The PDK used here is ASAP7 with modified .lib files: the timing, capacitance and power values were changed, while the .lef, .gds and wire RC files are unchanged. All results below are for the modified .lib, and differ from what the original PDK gives.

`src/rtl/difftest_step_arbiter.sv`:
```
// Round-robin arbiter that shares one simulator step channel among NUM_CORES difftest cores.
// Optional response watchdog is enabled by defining DIFFTEST_STEP_ARB_TIMEOUT_EN.
module difftest_step_arbiter #(
    parameter int unsigned NUM_CORES      = 2,
    parameter int unsigned STEP_WIDTH     = 8,
    parameter int unsigned ACC_WIDTH      = 16,
    parameter int unsigned TIMEOUT_CYCLES = 100000,
    localparam int unsigned CoreW         = (NUM_CORES > 1) ? $clog2(NUM_CORES) : 1
) (
    input  logic                            clock,
    input  logic                            reset,
    input  logic [NUM_CORES*STEP_WIDTH-1:0] core_step,
    output logic                            req_valid,
    input  logic                            req_ready,
    output logic [CoreW-1:0]                req_core,
    output logic [STEP_WIDTH-1:0]           req_nstep,
    input  logic                            rsp_valid,
    input  logic [7:0]                      rsp_result,
    output logic [NUM_CORES-1:0]            core_done,
    output logic [7:0]                      sim_result,
    output logic                            all_done,
    output logic [NUM_CORES-1:0]            overflow,
    output logic                            timeout
);

    localparam int unsigned AccPad = ACC_WIDTH + 1 - STEP_WIDTH;
    localparam logic [ACC_WIDTH-1:0] StepMax = ACC_WIDTH'({STEP_WIDTH{1'b1}});
    localparam logic [7:0] ResRunning = 8'd0;
    localparam logic [7:0] ResGood    = 8'd1;
    localparam logic [7:0] ResExceed  = 8'd2;
    localparam logic [7:0] ResFail    = 8'd3;
    localparam logic [7:0] ResWarmup  = 8'd4;

    typedef enum logic [1:0] {StIdle, StIssue, StWait} state_e;

    state_e                 state_q;
    logic [ACC_WIDTH-1:0]   acc_q [NUM_CORES];
    logic [ACC_WIDTH-1:0]   acc_d [NUM_CORES];
    logic [NUM_CORES-1:0]   ovf_set;
    logic [NUM_CORES-1:0]   overflow_q;
    logic [NUM_CORES-1:0]   core_done_q;
    logic [NUM_CORES-1:0]   elig;
    logic [NUM_CORES-1:0]   done_set;
    logic [CoreW-1:0]       ptr_q;
    logic [CoreW-1:0]       ptr_next;
    logic [CoreW-1:0]       req_core_q;
    logic [STEP_WIDTH-1:0]  req_nstep_q;
    logic                   req_valid_q;
    logic [7:0]             sim_result_q;
    logic                   all_done_q;
    logic                   timeout_q;
    logic                   done_rsp;
    logic                   sel_found;
    logic [CoreW-1:0]       sel_idx;
    logic [ACC_WIDTH-1:0]   sel_acc;
    logic [STEP_WIDTH-1:0]  sel_nstep;
    logic [STEP_WIDTH-1:0]  step_i;
    logic [STEP_WIDTH-1:0]  issued_i;
    logic [ACC_WIDTH:0]     sum_i;
    int                     idx;

`ifdef DIFFTEST_STEP_ARB_TIMEOUT_EN
    localparam int unsigned TmoW = $clog2(TIMEOUT_CYCLES + 1);
    logic [TmoW-1:0] tmo_cnt_q;
`else
    logic unused_timeout_cfg;
    assign unused_timeout_cfg = ^TIMEOUT_CYCLES;
`endif

    assign done_rsp = (state_q == StWait) && rsp_valid &&
                      ((rsp_result == ResGood) || (rsp_result == ResExceed));
    assign done_set = NUM_CORES'(1) << req_core_q;

    // Accumulators: new steps in, accepted steps out, saturating at ACC_WIDTH.
    always_comb begin
        ovf_set  = '0;
        step_i   = '0;
        issued_i = '0;
        sum_i    = '0;
        for (int i = 0; i < NUM_CORES; i++) begin
            step_i   = core_done_q[i] ? '0 : core_step[i*STEP_WIDTH +: STEP_WIDTH];
            issued_i = (req_valid_q && req_ready && (req_core_q == CoreW'(i))) ?
                       req_nstep_q : '0;
            sum_i    = {1'b0, acc_q[i]} + {{AccPad{1'b0}}, step_i}
                       - {{AccPad{1'b0}}, issued_i};
            if (done_rsp && (req_core_q == CoreW'(i))) begin
                acc_d[i] = '0;
            end else if (sum_i[ACC_WIDTH]) begin
                acc_d[i]   = '1;
                ovf_set[i] = 1'b1;
            end else begin
                acc_d[i] = sum_i[ACC_WIDTH-1:0];
            end
        end
    end

    // Round-robin pick: first eligible core at or after the pointer.
    always_comb begin
        sel_found = 1'b0;
        sel_idx   = '0;
        idx       = 0;
        for (int i = 0; i < NUM_CORES; i++) begin
            elig[i] = (acc_q[i] != '0) && !core_done_q[i] && (sim_result_q != ResFail);
        end
        for (int k = 0; k < NUM_CORES; k++) begin
            idx = int'(ptr_q) + k;
            if (idx >= int'(NUM_CORES)) idx = idx - int'(NUM_CORES);
            if (!sel_found && elig[idx]) begin
                sel_found = 1'b1;
                sel_idx   = CoreW'(idx);
            end
        end
        sel_acc   = acc_q[sel_idx];
        sel_nstep = (sel_acc > StepMax) ? '1 : sel_acc[STEP_WIDTH-1:0];
        ptr_next  = (req_core_q == CoreW'(NUM_CORES - 1)) ? '0 : req_core_q + 1'b1;
    end

    always_ff @(posedge clock or posedge reset) begin
        if (reset) begin
            state_q      <= StIdle;
            for (int i = 0; i < NUM_CORES; i++) acc_q[i] <= '0;
            overflow_q   <= '0;
            core_done_q  <= '0;
            ptr_q        <= '0;
            req_core_q   <= '0;
            req_nstep_q  <= '0;
            req_valid_q  <= 1'b0;
            sim_result_q <= '0;
            all_done_q   <= 1'b0;
            timeout_q    <= 1'b0;
`ifdef DIFFTEST_STEP_ARB_TIMEOUT_EN
            tmo_cnt_q    <= '0;
`endif
        end else begin
            for (int i = 0; i < NUM_CORES; i++) acc_q[i] <= acc_d[i];
            overflow_q   <= overflow_q | ovf_set;
            all_done_q   <= 1'b0;
            sim_result_q <= (sim_result_q == ResFail) ? ResFail : ResRunning;
            unique case (state_q)
                StIdle: begin
                    if (sel_found) begin
                        req_core_q  <= sel_idx;
                        req_nstep_q <= sel_nstep;
                        req_valid_q <= 1'b1;
                        state_q     <= StIssue;
                    end
                end
                StIssue: begin
                    if (req_ready) begin
                        req_valid_q <= 1'b0;
                        ptr_q       <= ptr_next;
                        state_q     <= StWait;
`ifdef DIFFTEST_STEP_ARB_TIMEOUT_EN
                        tmo_cnt_q   <= '0;
`endif
                    end
                end
                StWait: begin
                    if (rsp_valid) begin
                        state_q <= StIdle;
                        if (rsp_result == ResFail) begin
                            sim_result_q <= ResFail;
                        end else if (done_rsp) begin
                            core_done_q <= core_done_q | done_set;
                            all_done_q  <= &(core_done_q | done_set);
                            if (sim_result_q != ResFail) sim_result_q <= rsp_result;
                        end else if (rsp_result == ResWarmup) begin
                            sim_result_q <= ResWarmup;
                        end
`ifdef DIFFTEST_STEP_ARB_TIMEOUT_EN
                    end else if (tmo_cnt_q == TmoW'(TIMEOUT_CYCLES - 1)) begin
                        timeout_q    <= 1'b1;
                        sim_result_q <= ResFail;
                        state_q      <= StIdle;
                    end else begin
                        tmo_cnt_q <= tmo_cnt_q + 1'b1;
`endif
                    end
                end
                default: state_q <= StIdle;
            endcase
        end
    end

    assign req_valid  = req_valid_q;
    assign req_core   = req_core_q;
    assign req_nstep  = req_nstep_q;
    assign core_done  = core_done_q;
    assign sim_result = sim_result_q;
    assign all_done   = all_done_q;
    assign overflow   = overflow_q;
    assign timeout    = timeout_q;

endmodule

```
`config.mk`:
```
export PLATFORM = asap7
export DESIGN_NAME = difftest_step_arbiter
export DESIGN_NICKNAME = d
export VERILOG_FILES = /design/src/rtl/difftest_step_arbiter.sv
export SDC_FILE = /design/constraint.sdc
export NUM_CORES = 1
export LEC_CHECK = 0
export BC_NLDM_LIB_FILES = /design/modified/asap7sc7p5t_AO_RVT_FF_nldm_211120.lib /design/modified/asap7sc7p5t_INVBUF_RVT_FF_nldm_220122.lib /design/modified/asap7sc7p5t_OA_RVT_FF_nldm_211120.lib /design/modified/asap7sc7p5t_SIMPLE_RVT_FF_nldm_211120.lib /design/modified/asap7sc7p5t_SEQ_RVT_FF_nldm_220123.lib
export BUFFER_PORTS_ARGS = -buffer_cell BUFx2_ASAP7_75t_R
export CAP_MARGIN = 20
export CORE_MARGIN = 2.5
export CORE_UTILIZATION = 55
export CORNER = BC
export DETAILED_ROUTE_END_ITERATION = 7
export GPL_TIMING_DRIVEN = 0
export PLACE_DENSITY = 0.9
export SYNTH_ARGS = -nofsm -noshare
export SYNTH_HDL_FRONTEND = slang
export SYNTH_SLANG_ARGS = --single-unit
export TNS_END_PERCENT = 10
```
`constraint.sdc`:
```
# times in ps, capacitances in fF
create_clock -name clock -period 274 [get_ports clock]
set_input_delay 13.7 -clock clock [delete_from_list [all_inputs] [get_ports clock]]
set_output_delay 13.7 -clock clock [all_outputs]
set_load 10 [all_outputs]
```
`asap7_excerpts/config.mk`:
```
# Some lines of asap7/config.mk
# A value set with ?= is a default, which the design's own settings replace.
export DONT_USE_CELLS          = *x1p*_ASAP7* *xp*_ASAP7*
export DONT_USE_CELLS          += SDF* ICG*
export PLACE_DENSITY ?= 0.60
export MIN_ROUTING_LAYER       ?= M2
export MIN_CLK_ROUTING_LAYER   ?= M4
export MAX_ROUTING_LAYER       ?= M7
```
`asap7_excerpts/tech.lef`:
```
# Some lines of asap7/lef/asap7_tech_1x_201209.lef
LAYER M1
  TYPE ROUTING ;
  DIRECTION VERTICAL ;
  PITCH 0.036 ;
  WIDTH 0.018 ;
END M1
LAYER M2
  TYPE ROUTING ;
  DIRECTION HORIZONTAL ;
  WIDTH 0.018 ;
  PITCH 0.045 0.036 ;
END M2
LAYER M3
  TYPE ROUTING ;
  DIRECTION VERTICAL ;
  PITCH 0.036 ;
  WIDTH 0.018 ;
END M3
LAYER M4
  TYPE ROUTING ;
  DIRECTION HORIZONTAL ;
  PITCH 0.048 ;
  WIDTH 0.024 ;
END M4
LAYER M5
  TYPE ROUTING ;
  DIRECTION VERTICAL ;
  PITCH 0.048 ;
  WIDTH 0.024 ;
END M5
LAYER M6
  TYPE ROUTING ;
  DIRECTION HORIZONTAL ;
  PITCH 0.064 ;
  WIDTH 0.032 ;
END M6
LAYER M7
  TYPE ROUTING ;
  DIRECTION VERTICAL ;
  PITCH 0.064 ;
  WIDTH 0.032 ;
  TYPE ROUTING ;
  DIRECTION VERTICAL ;
END M7
# Some lines of asap7/lef/asap7sc7p5t_28_R_1x_220121a.lef
SITE asap7sc7p5t
  CLASS CORE ;
  SIZE 0.054 BY 0.270 ;
END asap7sc7p5t
```
`asap7_excerpts/setRC.tcl`:
```
# Some lines of asap7/setRC.tcl
# Resistance in kohm and capacitance in fF, per um of wire. Final timing uses extracted values instead.
set_layer_rc -layer M2 -resistance 4.62311E-02 -capacitance 1.84542E-01
set_layer_rc -layer M3 -resistance 3.63251E-02 -capacitance 1.53955E-01
set_layer_rc -layer M4 -resistance 2.03083E-02 -capacitance 1.89434E-01
set_layer_rc -layer M5 -resistance 1.93005E-02 -capacitance 1.71593E-01
set_layer_rc -layer M6 -resistance 1.18619E-02 -capacitance 1.76146E-01
set_layer_rc -layer M7 -resistance 1.25311E-02 -capacitance 1.47030E-01
set_wire_rc -signal -resistance 3.23151E-02 -capacitance 1.73323E-01
set_wire_rc -clock -resistance 5.13971E-02 -capacitance 1.44549E-01
```
`asap7_excerpts/modified/cells.lib`:
```
/* modified .lib (not the original values) */
/* An excerpt, not the whole library; the values are the modified ones that the flow read. Cells:
   for some kinds of gate, the type with the most total area after synthesis (run 1). Some cells of
   the worst setup path after synthesis (run 1) are included. Some of that path's arcs have their
   delay table, with only the index points near the path's slews and loads. The other tables are
   samples, cut to their first index points. All files have the units and conditions of the first.
   Other cells, attributes and tables are omitted. */
/* /design/modified/asap7sc7p5t_AO_RVT_FF_nldm_211120.lib (modified) */
library (asap7sc7p5t_AO_RVT_FF_nldm_211120) {
  delay_model : table_lookup;
  capacitive_load_unit (1,ff);
  leakage_power_unit : "1pW";
  time_unit : "1ps";
  voltage_unit : "1V";
  input_threshold_pct_fall : 50;
  input_threshold_pct_rise : 50;
  nom_voltage : 0.77;
  output_threshold_pct_fall : 50;
  output_threshold_pct_rise : 50;
  slew_lower_threshold_pct_fall : 10;
  slew_lower_threshold_pct_rise : 10;
  slew_upper_threshold_pct_fall : 90;
  slew_upper_threshold_pct_rise : 90;
  lu_table_template (delay_template_7x7_x1) {
    variable_1 : input_net_transition;
    variable_2 : total_output_net_capacitance;
  }
  cell (AO211x2_ASAP7_75t_R) {
    area : 0.23328;
    pin (Y) {
      direction : output;
      function : "(A1 * A2) + (B) + (C)";
      timing () {
        related_pin : "A2";
        timing_sense : positive_unate;
        timing_type : combinational;
        cell_rise (delay_template_7x7_x1) {
          index_1 ("10, 20");
          index_2 ("1.44, 2.88, 5.76");
          values ( \
            "20.3583, 22.981, 27.3699", \
            "22.1838, 24.7932, 29.1372" \
          );
        }
      }
    }
    pin (A1) {
      direction : input;
      capacitance : 1.27877;
    }
    pin (A2) {
      direction : input;
      capacitance : 1.21176;
    }
    pin (B) {
      direction : input;
      capacitance : 1.15684;
    }
    pin (C) {
      direction : input;
      capacitance : 1.2084;
    }
  }
  cell (AO21x1_ASAP7_75t_R) {
    area : 0.08748;
    leakage_power () {
      value : 45.1083;
    }
    pin (Y) {
      direction : output;
      function : "(A1 * A2) + (B)";
    }
    pin (A1) {
      direction : input;
      capacitance : 0.79361;
    }
    pin (A2) {
      direction : input;
      capacitance : 0.811741;
    }
    pin (B) {
      direction : input;
      capacitance : 0.812113;
    }
  }
}
/* /design/modified/asap7sc7p5t_INVBUF_RVT_FF_nldm_220122.lib (modified) */
library (asap7sc7p5t_INVBUF_RVT_FF_nldm_211120) {
  lu_table_template (delay_template_7x7_x1) {
    variable_1 : input_net_transition;
    variable_2 : total_output_net_capacitance;
  }
  cell (BUFx2_ASAP7_75t_R) {
    area : 0.0729;
    leakage_power () {
      value : 56.5361;
    }
    pin (Y) {
      direction : output;
      function : "A";
      timing () {
        related_pin : "A";
        timing_sense : positive_unate;
        timing_type : combinational;
        cell_rise (delay_template_7x7_x1) {
          index_1 ("5, 10, 20, 40");
          index_2 ("5.76, 11.52");
          values ( \
            "11.5481, 16.2041", \
            "12.4713, 17.1265", \
            "14.096, 18.7505", \
            "16.3744, 21.0733" \
          );
        }
      }
    }
    pin (A) {
      direction : input;
      capacitance : 0.600124;
    }
  }
  cell (INVx1_ASAP7_75t_R) {
    area : 0.04374;
    leakage_power () {
      value : 18.9174;
    }
    pin (Y) {
      direction : output;
      function : "!A";
      timing () {
        related_pin : "A";
        timing_sense : negative_unate;
        timing_type : combinational;
        cell_fall (delay_template_7x7_x1) {
          index_1 ("10, 20");
          index_2 ("11.52, 23.04, 46.08");
          values ( \
            "27.1925, 50.3003, 96.5413", \
            "29.9588, 53.1011, 99.3383" \
          );
        }
      }
    }
    pin (A) {
      direction : input;
      capacitance : 0.738413;
    }
  }
}
/* /design/modified/asap7sc7p5t_OA_RVT_FF_nldm_211120.lib (modified) */
library (asap7sc7p5t_OA_RVT_FF_nldm_211120) {
  lu_table_template (delay_template_7x7_x1) {
    variable_1 : input_net_transition;
    variable_2 : total_output_net_capacitance;
  }
  power_lut_template (power_template_7x7_x1) {
    variable_1 : input_transition_time;
    variable_2 : total_output_net_capacitance;
  }
  cell (OA21x2_ASAP7_75t_R) {
    area : 0.10206;
    leakage_power () {
      value : 81.6912;
    }
    pin (Y) {
      direction : output;
      function : "(A1 * B) + (A2 * B)";
      timing () {
        related_pin : "A2";
        timing_sense : positive_unate;
        timing_type : combinational;
        cell_rise (delay_template_7x7_x1) {
          index_1 ("5, 10");
          index_2 ("1.44, 2.88, 5.76");
          values ( \
            "9.43287, 11.0073, 13.7173", \
            "10.2874, 11.8616, 14.5686" \
          );
        }
      }
      internal_power () {
        related_pin : "B";
        when : "(!A1 * A2)";
        rise_power (power_template_7x7_x1) {
          index_1 ("5, 10, 20");
          index_2 ("1.44, 2.88, 5.76");
          values ( \
            "0.283008, 0.296105, 0.3107", \
            "0.275318, 0.287546, 0.302916", \
            "0.269119, 0.277869, 0.283259" \
          );
        }
      }
    }
    pin (A1) {
      direction : input;
      capacitance : 0.643091;
    }
    pin (A2) {
      direction : input;
      capacitance : 0.67443;
    }
    pin (B) {
      direction : input;
      capacitance : 0.661774;
    }
  }
}
/* /design/modified/asap7sc7p5t_SIMPLE_RVT_FF_nldm_211120.lib (modified) */
library (asap7sc7p5t_SIMPLE_RVT_FF_nldm_250407) {
  lu_table_template (delay_template_7x7) {
    variable_1 : input_net_transition;
    variable_2 : total_output_net_capacitance;
  }
  power_lut_template (power_template_7x7) {
    variable_1 : input_transition_time;
    variable_2 : total_output_net_capacitance;
  }
  cell (AND2x2_ASAP7_75t_R) {
    area : 0.08748;
    cell_leakage_power : 61.231;
    leakage_power () {
      value : 61.231;
    }
    pin (Y) {
      direction : output;
      function : "(A * B)";
    }
    pin (A) {
      direction : input;
      capacitance : 0.537251;
    }
    pin (B) {
      direction : input;
      capacitance : 0.54816;
    }
  }
  cell (AND4x1_ASAP7_75t_R) {
    area : 0.10206;
    pin (Y) {
      direction : output;
      function : "(A * B * C * D)";
      timing () {
        related_pin : "C";
        timing_sense : positive_unate;
        timing_type : combinational;
        cell_rise (delay_template_7x7) {
          index_1 ("10, 20, 40, 80");
          index_2 ("0.72, 1.44");
          values ( \
            "22.6392, 25.614", \
            "24.1189, 27.0861", \
            "26.3834, 29.4458", \
            "29.9835, 33.1134" \
          );
        }
      }
    }
    pin (A) {
      direction : input;
      capacitance : 0.62471;
    }
    pin (B) {
      direction : input;
      capacitance : 0.583166;
    }
    pin (C) {
      direction : input;
      capacitance : 0.581505;
    }
    pin (D) {
      direction : input;
      capacitance : 0.598553;
    }
  }
  cell (FAx1_ASAP7_75t_R) {
    area : 0.20412;
    cell_leakage_power : 110.527;
    leakage_power () {
      value : 110.527;
    }
    pin (CON) {
      direction : output;
      function : "(!A * !B) + (!A * !CI) + (!B * !CI)";
    }
    pin (SN) {
      direction : output;
      function : "(A * B * !CI) + (A * !B * CI) + (!A * B * CI) + (!A * !B * !CI)";
      timing () {
        related_pin : "B";
        timing_sense : non_unate;
        timing_type : combinational;
        cell_rise (delay_template_7x7) {
          index_1 ("5, 10");
          index_2 ("1.44, 2.88, 5.76");
          values ( \
            "20.1778, 30.7782, 51.6925", \
            "21.0361, 31.6602, 52.6112" \
          );
        }
      }
    }
    pin (A) {
      direction : input;
      capacitance : 2.10458;
    }
    pin (B) {
      direction : input;
      capacitance : 2.30924;
    }
    pin (CI) {
      direction : input;
      capacitance : 1.70083;
    }
  }
  cell (NAND2x1_ASAP7_75t_R) {
    area : 0.08748;
    cell_leakage_power : 51.116;
    leakage_power () {
      value : 51.116;
    }
    pin (Y) {
      direction : output;
      function : "(!A) + (!B)";
      timing () {
        related_pin : "A";
        timing_sense : negative_unate;
        timing_type : combinational;
        cell_rise (delay_template_7x7) {
          index_1 ("10, 20");
          index_2 ("0.72, 1.44");
          values ( \
            "7.98488, 9.69697", \
            "10.4502, 12.4873" \
          );
        }
      }
    }
    pin (A) {
      direction : input;
      capacitance : 1.10056;
    }
    pin (B) {
      direction : input;
      capacitance : 1.10216;
    }
  }
  cell (NOR2x1_ASAP7_75t_R) {
    area : 0.08748;
    cell_leakage_power : 27.9825;
    leakage_power () {
      value : 27.9825;
    }
    pin (Y) {
      direction : output;
      function : "(!A * !B)";
      timing () {
        related_pin : "A";
        timing_sense : negative_unate;
        timing_type : combinational;
        cell_rise (delay_template_7x7) {
          index_1 ("5, 10");
          index_2 ("0.72, 1.44, 2.88");
          values ( \
            "6.0407, 7.72253, 11.012", \
            "7.12574, 8.86125, 12.1671" \
          );
        }
      }
    }
    pin (A) {
      direction : input;
      capacitance : 1.39448;
    }
    pin (B) {
      direction : input;
      capacitance : 1.41336;
    }
  }
  cell (OR2x2_ASAP7_75t_R) {
    area : 0.08748;
    cell_leakage_power : 113.207;
    leakage_power () {
      value : 113.207;
    }
    pin (Y) {
      direction : output;
      function : "(A) + (B)";
    }
    pin (A) {
      direction : input;
      capacitance : 0.488001;
    }
    pin (B) {
      direction : input;
      capacitance : 0.486236;
    }
  }
  cell (OR3x1_ASAP7_75t_R) {
    area : 0.08748;
    pin (Y) {
      direction : output;
      function : "(A) + (B) + (C)";
      timing () {
        related_pin : "B";
        timing_sense : positive_unate;
        timing_type : combinational;
        cell_fall (delay_template_7x7) {
          index_1 ("40, 80");
          index_2 ("1.44, 2.88, 5.76");
          values ( \
            "17.7489, 20.478, 25.1468", \
            "21.2139, 24.0011, 28.7304" \
          );
        }
      }
    }
    pin (A) {
      direction : input;
      capacitance : 0.555641;
    }
    pin (B) {
      direction : input;
      capacitance : 0.521209;
    }
    pin (C) {
      direction : input;
      capacitance : 0.549328;
    }
  }
  cell (TIEHIx1_ASAP7_75t_R) {
    area : 0.04374;
    cell_leakage_power : 0.553501;
    leakage_power () {
      value : 0.553501;
    }
    pin (H) {
      direction : output;
      function : "1";
    }
  }
  cell (XNOR2x2_ASAP7_75t_R) {
    area : 0.16038;
    cell_leakage_power : 149.734;
    leakage_power () {
      value : 149.734;
    }
    pin (Y) {
      direction : output;
      function : "(A * B) + (!A * !B)";
      timing () {
        related_pin : "B";
        timing_sense : non_unate;
        timing_type : combinational;
        cell_rise (delay_template_7x7) {
          index_1 ("10, 20");
          index_2 ("1.44, 2.88, 5.76");
          values ( \
            "22.4004, 24.7345, 28.9234", \
            "25.1138, 27.4464, 31.6385" \
          );
        }
      }
      internal_power () {
        related_pin : "B";
        rise_power (power_template_7x7) {
          index_1 ("5, 10, 20");
          index_2 ("1.44, 2.88");
          values ( \
            "1.37095, 1.39258", \
            "1.35785, 1.37819", \
            "1.34991, 1.37066" \
          );
        }
      }
    }
    pin (A) {
      direction : input;
      capacitance : 1.09306;
    }
    pin (B) {
      direction : input;
      capacitance : 1.02448;
    }
  }
}
/* /design/modified/asap7sc7p5t_SEQ_RVT_FF_nldm_220123.lib (modified) */
library (asap7sc7p5t_SEQ_RVT_FF_nldm_220123) {
  lu_table_template (delay_template_7x7) {
    variable_1 : input_net_transition;
    variable_2 : total_output_net_capacitance;
  }
  power_lut_template (passive_power_template_7x1) {
    variable_1 : input_transition_time;
  }
  cell (DFFASRHQNx1_ASAP7_75t_R) {
    area : 0.37908;
    leakage_power () {
      value : 171.604;
    }
    pin (QN) {
      direction : output;
      function : "IQN";
      timing () {
        related_pin : "CLK";
        timing_sense : non_unate;
        timing_type : rising_edge;
        cell_rise (delay_template_7x7) {
          index_1 ("5, 10");
          index_2 ("0.72, 1.44");
          values ( \
            "39.1605, 42.9043", \
            "40.7665, 44.5211" \
          );
        }
      }
    }
    pin (CLK) {
      direction : input;
      capacitance : 0.503152;
      internal_power () {
        when : "(!D * !RESETN * !SETN * !QN)";
        rise_power (passive_power_template_7x1) {
          index_1 ("5, 10");
          values ( \
            "0.37464, 0.369219" \
          );
        }
      }
    }
    pin (D) {
      direction : input;
      capacitance : 0.623429;
    }
    pin (RESETN) {
      direction : input;
      capacitance : 0.802909;
    }
    pin (SETN) {
      direction : input;
      capacitance : 1.16446;
    }
    ff (IQN,IQNN) {
      clear : "!SETN";
      clocked_on : "CLK";
      next_state : "!D";
      preset : "!RESETN";
    }
  }
}
```
(results with the modified .lib)
The excerpt's cells in the synthesized netlist (run 1) --
Instances and area:
- DFFASRHQNx1 | number 53, area of all instances 20.091 sq um
- XNOR2x2 | number 31, area of all instances 4.972 sq um
- OA21x2 | number 33, area of all instances 3.368 sq um
- FAx1 | number 16, area of all instances 3.266 sq um
- AO21x1 | number 36, area of all instances 3.149 sq um
- INVx1 | number 67, area of all instances 2.931 sq um
- AND2x2 | number 33, area of all instances 2.887 sq um
- NAND2x1 | number 24, area of all instances 2.100 sq um
- OR2x2 | number 22, area of all instances 1.925 sq um
- BUFx2 | number 23, area of all instances 1.677 sq um
- NOR2x1 | number 17, area of all instances 1.487 sq um
- AND4x1 | number 12, area of all instances 1.225 sq um
- OR3x1 | number 11, area of all instances 0.962 sq um
- AO211x2 | number 3, area of all instances 0.700 sq um
- TIEHIx1 | number 1, area of all instances 0.044 sq um
- types not in the excerpt (33) | number 152, area of all instances 19.683 sq um
- total | number 534, area of all instances 70.465 sq um

Cell delays on the worst setup path before layout (run 1) --
OpenSTA, ideal clock, no wires.
Launch: kind register to register, clock arrival at the launching flip-flop 0.0 ps
Arcs:
- DFFASRHQNx1 | timing arc CLK to QN, transitions rise to rise, input slew 0.0 ps, load capacitance 0.60 fF, arc delay 36.9 ps, arrival at the output 36.9 ps
- BUFx2 | timing arc A to Y, transitions rise to rise, input slew 13.4 ps, load capacitance 6.27 fF, arc delay 13.4 ps, arrival at the output 50.4 ps
- INVx1 | timing arc A to Y, transitions rise to fall, input slew 12.9 ps, load capacitance 13.71 fF, arc delay 32.4 ps, arrival at the output 82.8 ps
- OR3x1 | timing arc B to Y, transitions fall to fall, input slew 59.3 ps, load capacitance 4.33 fF, arc delay 24.5 ps, arrival at the output 107.3 ps
- OR2x2 | timing arc B to Y, transitions fall to fall, input slew 16.5 ps, load capacitance 2.31 fF, arc delay 13.1 ps, arrival at the output 120.4 ps
- FAx1 | timing arc B to SN, transitions fall to rise, input slew 6.6 ps, load capacitance 4.91 fF, arc delay 45.8 ps, arrival at the output 166.2 ps
- XOR2x1 | timing arc A to Y, transitions rise to rise, input slew 57.7 ps, load capacitance 3.73 fF, arc delay 30.8 ps, arrival at the output 197.0 ps
- AND4x1 | timing arc C to Y, transitions rise to rise, input slew 35.5 ps, load capacitance 1.20 fF, arc delay 27.9 ps, arrival at the output 224.9 ps
- AO211x2 | timing arc A2 to Y, transitions rise to rise, input slew 14.2 ps, load capacitance 5.21 fF, arc delay 27.3 ps, arrival at the output 252.2 ps
- AND4x1 | timing arc C to Y, transitions rise to rise, input slew 19.6 ps, load capacitance 1.36 fF, arc delay 26.7 ps, arrival at the output 278.9 ps
- NAND3x1 | timing arc C to Y, transitions rise to fall, input slew 14.8 ps, load capacitance 1.07 fF, arc delay 7.5 ps, arrival at the output 286.4 ps
- NAND2x1 | timing arc A to Y, transitions fall to rise, input slew 11.2 ps, load capacitance 1.02 fF, arc delay 9.0 ps, arrival at the output 295.5 ps
- XNOR2x2 | timing arc B to Y, transitions rise to rise, input slew 10.4 ps, load capacitance 0.67 fF, arc delay 21.3 ps, arrival at the output 316.7 ps
- OA21x2 | timing arc A2 to Y, transitions rise to rise, input slew 7.5 ps, load capacitance 0.62 fF, arc delay 9.0 ps, arrival at the output 325.7 ps
End of the path: arrival time 325.7 ps, data required time 258.7 ps, slack -67.0 ps

(results with the modified .lib)
==> results of run 1 <==
[metal layers]
layer	track usage, %	up-vias
M4	2.111	39
M7	0	-
M3	16.03	425
M6	0	0
M2	14.20	3032
M5	1.455	0
M1	-	2023
[worst paths after layout]
check	to	slack [ps]	cells past startpoint
worst max-delay path	acc_q[10]	-32	18
min in group clock	core_done[0]	3	4
max in group asynchronous	acc_q[21]	235	5
worst min register to register	overflow[1]	44	2
worst min-delay path	sim_result[1]	1	4
worst max register to register	acc_q[10]	-32	18
[state kept, by name (all words and copies together) (netlist names)]
register and cells:
all_done 1, core_done 2, acc_q 32, req_nstep 8, sim_result 3, state_q 2
req_valid 1, ptr_q 1, req_core 1, overflow 2
[through the flow]
step | setup TNS [ps] | hold WS, ps | utilization, % | cells | total power (W)
2_1_floorplan | -909.1 | 13.02 | - | 591 | 0.003760
3_3_place_gp | -1417 | 20.86 | 63.33 | 718 | 0.003951
3_5_place_dp | -1571 | 15.91 | 63.85 | 720 | 0.004000
4_1_cts | -577.7 | 1.804 | 68.25 | 773 | 0.004509
5_1_grt | -979.9 | 0.4321 | 68.60 | 778 | 0.004690
6_report | -744.8 | 1.101 | 68.60 | 778 | 0.004574
[cell type report]
class	count	area, um^2
sequential	53	20.09
buffer	32	2.916
timing repair buffer	97	8.340
inverter	71	3.310
tie	59	2.581
fill	567	39.05
clock buffer	8	1.225
tap	82	2.391
multi-input combinational	376	44.44
[logic make-up after synthesis]
group,Yosys count,synth area share (%)
AOI/OAI and AO/OA,129,20.90
xor gates and xnor gates,56,12.79
adders and majority gates,28,6.869
buffers and inverters,103,8.545
DFF,53,28.51
other,2,0.1241
and+or+nand+nor,163,22.26
[power groups by stage]
stage	logic [W]	registers [W]	clock network, W
after global placement	0.00327	0.000681	0
after detailed placement	0.00332	0.000682	0
after global routing	0.00376	0.000683	0.000244
after CTS	0.00360	0.000673	0.000236
final	0.00366	0.000676	0.000234
after floorplan	0.00310	0.000663	0
[timing repair]
action                                 CTS  global route
cloned                                   1             0
pin swaps                               32            14
setup endpoints to repair               34            34
endpoints found under the hold margin    8             0
gates resized for setup                  6             0
setup buffers                           35             5
hold buffers                             9             0
[layout by cell type (no fill, tap or decap), types with 9 or more instances in the layout]
| master | count |
|---|---|
| BUFx2 | 75 |
| INVx1 | 65 |
| DFFASRHQNx1 | 53 |
| TIEHIx1 | 53 |
| BUFx3 | 44 |
| AO21x1 | 36 |
| AND2x2 | 33 |
| OA21x2 | 33 |
| XNOR2x2 | 31 |
| NAND2x1 | 24 |
| XOR2x2 | 24 |
| OR2x2 | 22 |
| AND3x1 | 18 |
| NOR2x1 | 17 |
| FAx1 | 16 |
| AND4x1 | 12 |
| MAJx2 | 12 |
| OR4x1 | 10 |
| OR3x1 | 10 |
| AO21x2 | 9 |
[worst max-delay path, delay by kind of cell (launching register included)]
family | cells | cell delay (ps)
compound gates | 5 | 88
xor+xnor | 1 | 23
fa+ha+maj | 3 | 48
buf+inv | 6 | 55
flops | 1 | 42
simple gates | 3 | 30
==> summary.md, run 1 <==
| Metric | Value |
|---|---|
| Ant. Diodes | 0 |
| Clock skew | 3.002 ps |
| PwrDens | 53630 nW/um^2 |
| GRT Residual Overflow | 0 |
| Setup CP Type | flip-flop to flip-flop |
| CTS tree | done |
| Max FO, Critical Path | 5 |
| Yosys reg bits | 53 |
| P_int | 0.002883 W |
| Num Clock Sinks | 53 |
| Largest net degree at the start of global routing | 26 |
| Minimum clock period | 305.6 ps |
| Register area share after synthesis | 28.51% |
| Worst r2r src | req_core |
| Post-synthesis instance total | 534 |
| DR DRC count | 0 |
| Syn Std Cell Area | 70.47 um^2 |
| WL M4 | 185 um |
| Period utilization | 111.5% |
| Final worst slack | -31.57 ps |
| Initial Utilization | 56.67% |
| Via count | 5519 |
| Root Driver | BUFx4 |
| WL/cell | 2.033 um |
| Drt first pass iters | 4 |
| Die Height | 16.32 um |
| Port Buffers | 45 |
| GPL Wtd Cong | 0.5503 |
| Synth top area share | between 20% and 30% |
| Most common cell in the netlist | INVx1 |
| Routed wl M3 | ~860 um |
| CP Launch Point | req_core |
| Hold Path Class | primary input to async pin |
| Worst Path Arrival | 317 ps |
| Total CTS buffers | 5 |
| Worst-skew pair later-pin latency | 27 ps |
| Detailed-placement wirelength estimate | about 1200 um |
| Flop pwr share | 14.8% |
| Failing checks | setup timing |
| Fin. Hold Viols | 0 |
| Worst Setup End Kind | flip-flop |
| Final #Nets | 739 |
| Tightest Pin Transition | approximately 54 ps |
| Max Slew Vio Count | 0 |
| Placed cell areas | 79.39 um^2 |
| Synth cell types | 48 |
| P_sw | 0.001691 W |
| Synth top area cells | DFFASRHQNx1 (29%), XNOR2x2 (7.1%), XOR2x2 (5.2%) |
| GRT Overall Usage | 7.041% |
| Slew HR | a little over 80% |
| Fmax | 3273 MHz |
| Cell Rows | 41 |
| Status | finished, violations left |
| Comb pwr share | 80.1% |
| Crit-path cells | BUFx3 -> OR3x1 -> BUFx3 -> OR2x2 -> FAx1 -> BUFx3 -> INVx3 -> FAx1 -> MAJx2 -> AO221x1 -> OA211x2 -> AO22x2 -> BUFx6f -> BUFx3 -> NOR2x1 -> AO32x1 -> XNOR2x2 -> AO21x2 |
| Leak pwr | 41.45 nW |
| Syn. warnings | 1 |
| Worst EP required | 286 ps |
| Sw Share | 36.97% |
| DIE AREA | approximately 270 um^2 |
| Ports | 52 |
| First-pass GRT wire length | 2504 um |
| Final Cell Area | 85.29 um^2 |
| Max Cap Viol | 0 |
| Max layer used | M5 |
| H-tree levels | 2 |
| Average cell area after synthesis | roughly 0.13 um^2 |
| Clock share of power | 5.1% |
| M2 Wirelength | roughly 490 um |
| Top_reg_cell synth | DFFASRHQNx1 |
| Peak VDD IR | 29640 uV |
| CTS Buffer Depth | 2 |
| CP max stage delay | 42 ps |
| Vias in the first global route | 5062 |
| Share of layout cells above drive strength 1 | about 47% |
| Antenna-violating nets left | 0 |
| Cell taking the most area after synthesis | DFFASRHQNx1 |
| Die X | 16.32 um |
| Core Area | 124.3 um^2 |
| Wirelength, routed | 1582 um |
| Synth top cells by count | INVx1 (67), DFFASRHQNx1 (53), AO21x1 (36), AND2x2 (33), OA21x2 (33) |
| Initial DRC count | around 150 |
| Dpl ws | -54.81 ps |
| Layout Area Growth over Synthesis | 21.04% |
| CP most frequent cell | BUFx3 |
| Final setup fails | 34 |
| RSZ-0062 raised after global routing | true |
| Via density | 7.094 |
| FFs w/ async S/R, synth | 100.0% |
| CP Launch Type | flip-flop |
| Clock transition at path regs | 15 ps |
| Slowest stage cell, crit path | DFFASRHQNx1 |
No activity file was read; power rests on OpenSTA's default activity.
==> run 2: changes to the inputs <==
==> constraint.sdc (replaced) <==
# times in ps, capacitances in fF
create_clock -name clock -period 274 [get_ports clock]
set_input_delay 27.4 -clock clock [delete_from_list [all_inputs] [get_ports clock]]
set_output_delay 27.4 -clock clock [all_outputs]
set_load 10 [all_outputs]
(results with the modified .lib)
==> summary.md, run 2 (synthesis results as in run 1) <==
| Metric | Value |
|---|---|
| Status | finished, violations left |
| Failing checks | setup timing |
| CTS Hold Bufs | 0 (-9) |
| Port Buffers | 45 (unchanged) |
| Die Height | 16.32 um (unchanged) |
| Vias in the first global route | 5028 (-0.67%) |
| Clock skew | 3.019 ps (+0.01634 ps) |
| WL/cell | 2.036 um (+0.15%) |
| Slowest stage cell, crit path | DFFASRHQNx1 |
| Most flop-heavy register | acc_q |
| Total CTS buffers | 5 (unchanged) |
| CP max stage delay | 42 ps (about the same) |
| Routed wl M3 | 844 um (-1.5%) |
| WL M4 | 173 um (-6.5%) |
| Crit-path cells | BUFx3 -> OR3x1 -> BUFx3 -> OR2x2 -> FAx1 -> BUFx3 -> INVx3 -> FAx1 -> MAJx2 -> AO221x1 -> OA211x2 -> AO22x2 -> BUFx6f -> BUFx3 -> NOR2x1 -> AO32x1 -> XNOR2x2 -> AO21x2 |
| CTS tree | done |
| Num Clock Sinks | 53 (unchanged) |
| Core Area | 124.3 um^2 (unchanged) |
| Final setup fails | 34 (unchanged) |
| Worst-skew pair later-pin latency | 27 ps (about the same) |
| Largest register FFs | 32 (unchanged) |
| CP most frequent cell | BUFx3 |
| Clock transition at path regs | 15 ps (about the same) |
| Final #Nets | 730 (-1.2%) |
| Final worst slack | -29.76 ps (+1.808 ps) |
| Initial DRC count | 182 (+19%) |
| Dpl ws | -54.81 ps (unchanged) |
| First-pass GRT wire length | 2480 um (-0.96%) |
| Hold Path Class | primary input to async pin |
| Period utilization | 110.9% (-0.66 points) |
| GRT Residual Overflow | 0 (unchanged) |
| RSZ-0062 raised after global routing | true |
| Post-Layout Cell Count | 769 (-1.2%) |
| Commonest non-fill, non-tap cells in the layout | BUFx2 (66), INVx1 (65), DFFASRHQNx1 (53), TIEHIx1 (53), BUFx3 (44) |
| Die X | 16.32 um (unchanged) |
| CP Launch Type | flip-flop |
| M2 Wirelength | 496 um (+1.0%) |
| Max Cap Viol | 0 (unchanged) |
| Tightest Pin Transition | 52.69 ps (-1.530 ps) |
| Via density | 6.991 (-1.5%) |
| Max Slew Vio Count | 0 (unchanged) |
| Top Family by Delay on Critical Path | compound AO/OA/AOI/OAI gates |
| Wirelength, routed | 1566 um (-1.0%) |
| Max FO, Critical Path | 5 (unchanged) |
| Drt first pass iters | 4 (unchanged) |
| Antenna-violating nets left | 0 (unchanged) |
| Leak pwr | 41.14 nW (-0.75%) |
| Fin. Hold Viols | 0 (unchanged) |
| WP buf/inv | 6 (unchanged) |
| Largest net degree at the start of global routing | 26 (unchanged) |
| H-tree levels | 2 (unchanged) |
| Setup CP Type | flip-flop to flip-flop |
| Detailed-placement wirelength estimate | 1193 um (unchanged) |
| Setup slack, reg-to-reg | -30 ps (+2 ps) |
| Minimum clock period | 303.8 ps (-1.808 ps) |
| Worst Setup End Kind | flip-flop |
| DR DRC count | 0 (unchanged) |
| Share of layout cells above drive strength 1 | 46.72% (-0.69 points) |
| Slew HR | 83.53% (+0.48 points) |
| # fillers | 574 (+1.2%) |
| Placed cell areas | 79.39 um^2 (unchanged) |
| Final Cell Area | 84.64 um^2 (-0.77%) |
| Root Driver | BUFx4 |
| Initial Utilization | 56.67% (unchanged) |
| Via count | 5376 (-2.6%) |
| Most common cell after layout, fill and taps aside | BUFx2 |
| Ports | 52 (unchanged) |
| PwrDens | 53990 nW/um^2 (+0.67%) |
| Fmax | 3292 MHz (+0.60%) |
| Worst EP required | 286 ps (about the same) |
| Worst Path Arrival | 316 ps (-2 ps) |
| Cell Rows | 41 (unchanged) |
| DIE AREA | 266.3 um^2 (unchanged) |
| Layout Area Growth over Synthesis | 20.11% |
| Ant. Diodes | 0 (unchanged) |
| CTS Buffer Depth | 2 (unchanged) |
| GPL Wtd Cong | 0.5503 (unchanged) |
| GRT Overall Usage | 6.984% (-0.056 points) |
| Peak VDD IR | 29490 uV (-0.50%) |
| Placed Instances | 720 (unchanged) |
[run 2: layout make-up]
type / instances / area (um^2) / area share [%]
Buffer: 32 / 2.916 / 3.445
Clock buffer: 8 / 1.225 / 1.447
Inverter: 71 / 3.310 / 3.910
Multi-Input combinational cell: 376 / 44.44 / 52.51
Sequential cell: 53 / 20.09 / 23.74
Tap cell: 82 / 2.391 / 2.825
Tie cell: 59 / 2.581 / 3.049
Timing Repair Buffer: 88 / 7.684 / 9.078
[run 2: stage by stage]
| stage | utilization, % | total power [W] | hold slack (ps) | TNS (ps) |
|---|---|---|---|---|
| 6_report | 68.07 | 0.004569 | 0.8130 | -710.8 |
| 4_1_cts | 67.72 | 0.004507 | 2.031 | -577.7 |
| 3_3_place_gp | 63.33 | 0.003951 | 34.56 | -1417 |
| 3_5_place_dp | 63.85 | 0.004000 | 29.61 | -1571 |
| 2_1_floorplan | - | 0.003760 | 26.72 | -909.1 |
| 5_1_grt | 68.07 | 0.004687 | 0.2673 | -979.8 |
[run 2: report_power, final]
group          switching (W)  leakage (nW)  total, W  internal (W)
logic                0.00146          34.7   0.00366       0.00219
clock network      0.0000996         0.700  0.000235      0.000135
registers           0.000123          5.71  0.000676      0.000553
total                0.00169          41.1   0.00457       0.00288
[run 2: timing repair]
| action | CTS | global route |
|---|---|---|
| resized for setup | 6 | 0 |
| pin swaps | 32 | 14 |
| setup buffers | 35 | 5 |
| gates cloned | 1 | 0 |
| setup endpoints to repair | 34 | 34 |
[run 2: per-layer routing]
layer / global-route usage [%] / share of wire, %
M7: 0 / 0
M6: 0 / 0
M5: 1.562 / 3.3
M4: 2.170 / 11
M3: 15.85 / 54
M2: 13.97 / 32
[run 2: final timing paths]
path	from	to	cells after the start
max	req_core	acc_q[10]	18
min	reset	sim_result[1]	2
max reg2reg	req_core	acc_q[10]	18
min reg2reg	overflow[1]	overflow[1]	2
max in group asynchronous	reset	acc_q[21]	3
min in group clock	rsp_valid	state_q[1]	3
==> run 3: changes to the inputs <==
--- a/config.mk
+++ b/config.mk
@@ -8,6 +8,7 @@
 export BC_NLDM_LIB_FILES = /design/modified/asap7sc7p5t_AO_RVT_FF_nldm_211120.lib /design/modified/asap7sc7p5t_INVBUF_RVT_FF_nldm_220122.lib /design/modified/asap7sc7p5t_OA_RVT_FF_nldm_211120.lib /design/modified/asap7sc7p5t_SIMPLE_RVT_FF_nldm_211120.lib /design/modified/asap7sc7p5t_SEQ_RVT_FF_nldm_220123.lib
 export BUFFER_PORTS_ARGS = -buffer_cell BUFx2_ASAP7_75t_R
 export CAP_MARGIN = 20
+export CORE_ASPECT_RATIO = 1.25
 export CORE_MARGIN = 2.5
 export CORE_UTILIZATION = 55
 export CORNER = BC
(results with the modified .lib)
==> summary.md, run 3 (synthesis results as in run 1) <==
| Metric | Value |
|---|---|
| Cell Rows | 46 (+12%) |
| Fmax | 3271 MHz (-0.64%) |
| Most common cell after layout, fill and taps aside | INVx1 |
| Tightest Pin Transition | 54.54 ps (+1.847 ps) |
| Worst r2r src | req_core |
| GPL Wtd Cong | 0.5542 (+0.71%) |
| Root Driver | BUFx4 |
| Layout Area Growth over Synthesis | 19.06% |
| Max Cap Viol | 0 (unchanged) |
| Final #Nets | 726 (-0.55%) |
| Clock skew | 1.913 ps (-1.106 ps) |
| Most flop-heavy register | acc_q |
| First-pass GRT wire length | 2461 um (-0.77%) |
| Die X | 15.12 um (-7.3%) |
| PwrDens | 53320 nW/um^2 (-1.2%) |
| Vias in the first global route | 5067 (+0.78%) |
| CTS Buffer Depth | 2 (unchanged) |
| Reg2reg end | acc_q[7] |
| Setup crit end | acc_q[7] |
| Final worst slack | -31.73 ps (-1.965 ps) |
| Setup CP Type | flip-flop to flip-flop |
| CP Launch Type | flip-flop |
| GRT Overall Usage | 6.988% (about the same) |
| Hold Path Class | primary input to async pin |
| Initial Utilization | 56.49% (-0.19 points) |
| DR DRC count | 0 (unchanged) |
| Detailed-placement wirelength estimate | 1224 um (+2.6%) |
| Ant. Diodes | 0 (unchanged) |
| Worst Setup End Kind | flip-flop |
| RSZ-0062 raised after global routing | true |
| Worst reg-to-reg path cell count | 18 (unchanged) |
| WL/cell | 2.036 um (about the same) |
| Peak VDD IR | 22910 uV (-22%) |
| Leak pwr | 40.41 nW (-1.8%) |
| H-tree levels | 2 (unchanged) |
| Worst-skew pair later-pin latency | 26 ps (about the same) |
| Commonest non-fill, non-tap cells in the layout | INVx1 (66), BUFx2 (65), DFFASRHQNx1 (53), TIEHIx1 (53), BUFx3 (40) |
| Core Area | 124.7 um^2 (+0.33%) |
| Final setup fails | 34 (unchanged) |
| Num Clock Sinks | 53 (unchanged) |
| Failing checks | setup timing |
| Wirelength, routed | 1574 um (+0.51%) |
| Fin. Hold Viols | 0 (unchanged) |
| Max Slew Vio Count | 0 (unchanged) |
| Minimum clock period | 305.7 ps (+1.965 ps) |
| Setup TNS | -826.0 ps (-115.2 ps) |
| Setup slack, reg-to-reg | -32 ps (-2 ps) |
| Antenna-violating nets left | 0 (unchanged) |
| Via density | 6.902 (-1.3%) |
| CTS Hold Bufs | 0 (unchanged) |
| Drt first pass iters | 4 (unchanged) |
| Ports | 52 (unchanged) |
| Initial DRC count | 142 (-22%) |
| Port Buffers | 45 (unchanged) |
| Clock transition at path regs | 13 ps (-2 ps) |
| # fillers | 578 (+0.70%) |
| Die Height | 17.65 um (+8.2%) |
| Dpl ws | -54.14 ps (+0.6734 ps) |
| Total CTS buffers | 5 (unchanged) |
| Share of layout cells above drive strength 1 | 46.40% (-0.32 points) |
| CTS tree | done |
| GRT Residual Overflow | 0 (unchanged) |
| Largest register FFs | 32 (unchanged) |
| Period utilization | 111.6% (+0.72 points) |
| Via count | 5335 (-0.76%) |
| Max FO, Critical Path | 7 (+2) |
| Status | finished, violations left |
| Slew HR | 82.96% (-0.58 points) |
| Worst EP required | 286 ps (about the same) |
| DIE AREA | 267.0 um^2 (+0.26%) |
| Largest net degree at the start of global routing | 26 (unchanged) |
| Worst Path Arrival | 318 ps (+2 ps) |
| CP Launch Point | req_core |
run 3: per-layer routing:
layer | global-route usage, % | share of wire (%) | wire, um
M7 | 0 | 0 | 0
M5 | 1.437 | 3.3 | 52
M6 | 0 | 0 | 0
M4 | 1.588 | 8.6 | 136
M2 | 12.54 | 29 | 464
M3 | 17.52 | 59 | 922
run 3: critical path, cell delays in order (launching register included):
cell,delay (ps)
DFFASRHQNx1,41
BUFx3,10
OR3x1,14
BUFx6f,8
OR2x2,11
FAx1,23
INVx1,14
FAx1,16
MAJx2,14
AO221x1,16
OA211x2,13
AO22x2,17
BUFx6f,8
BUFx3,8
AND2x4,13
AND5x2,23
OA21x2,17
BUFx12f,9
AO21x2,11
run 3: report_power, final:
part / internal [W] / switching, W / leakage, nW
sequential: 0.000553 / 0.000122 / 5.71
clock: 0.0000546 / 0.0000881 / 0.266
combinational: 0.00219 / 0.00147 / 34.4
total: 0.00280 / 0.00168 / 40.4
run 3: worst min path at each step:
stage                         start       endpoint  depth (start not counted)
after floorplan           rsp_valid     state_q[1]                          2
after global placement    rsp_valid     state_q[1]                          3
after detailed placement      reset  sim_result[0]                          2
after CTS                     reset  sim_result[1]                          2
after global routing          reset  sim_result[2]                          2
final                         reset  sim_result[1]                          2
run 3: what timing repair did:
action | 4_1_cts | 5_1_grt
pin swaps | 26 | 17
setup endpoints to repair | 34 | 34
gates cloned | 1 | 0
gates resized for setup | 5 | 1
setup buffers | 30 | 7
run 3: through the flow:
step | cells | cell area [um^2] | hold WS (ps) | total power [W] | util, %
4_1_cts | 767 | 83.35 | 1.195 | 0.004376 | 66.82
5_1_grt | 773 | 83.89 | 0.3399 | 0.004589 | 67.25
3_3_place_gp | 728 | 79.04 | 34.69 | 0.003947 | 63.36
3_5_place_dp | 730 | 79.68 | 29.83 | 0.004002 | 63.87
6_report | 773 | 83.89 | 1.882 | 0.004474 | 67.25
2_1_floorplan | 591 | 73.08 | 26.72 | 0.003760 | -
run 3: final cells by class:
class / count / area, um^2 / share of cell area (%)
tie: 59 / 2.581 / 3.076
sequential: 53 / 20.09 / 23.95
clock inverter: 1 / 0.05832 / 0.06952
inverter: 71 / 3.281 / 3.910
timing repair buffer: 85 / 7.392 / 8.811
tap: 92 / 2.683 / 3.198
clock buffer: 5 / 0.5103 / 0.6083
multi-input combinational: 376 / 44.47 / 53.01
buffer: 31 / 2.829 / 3.372
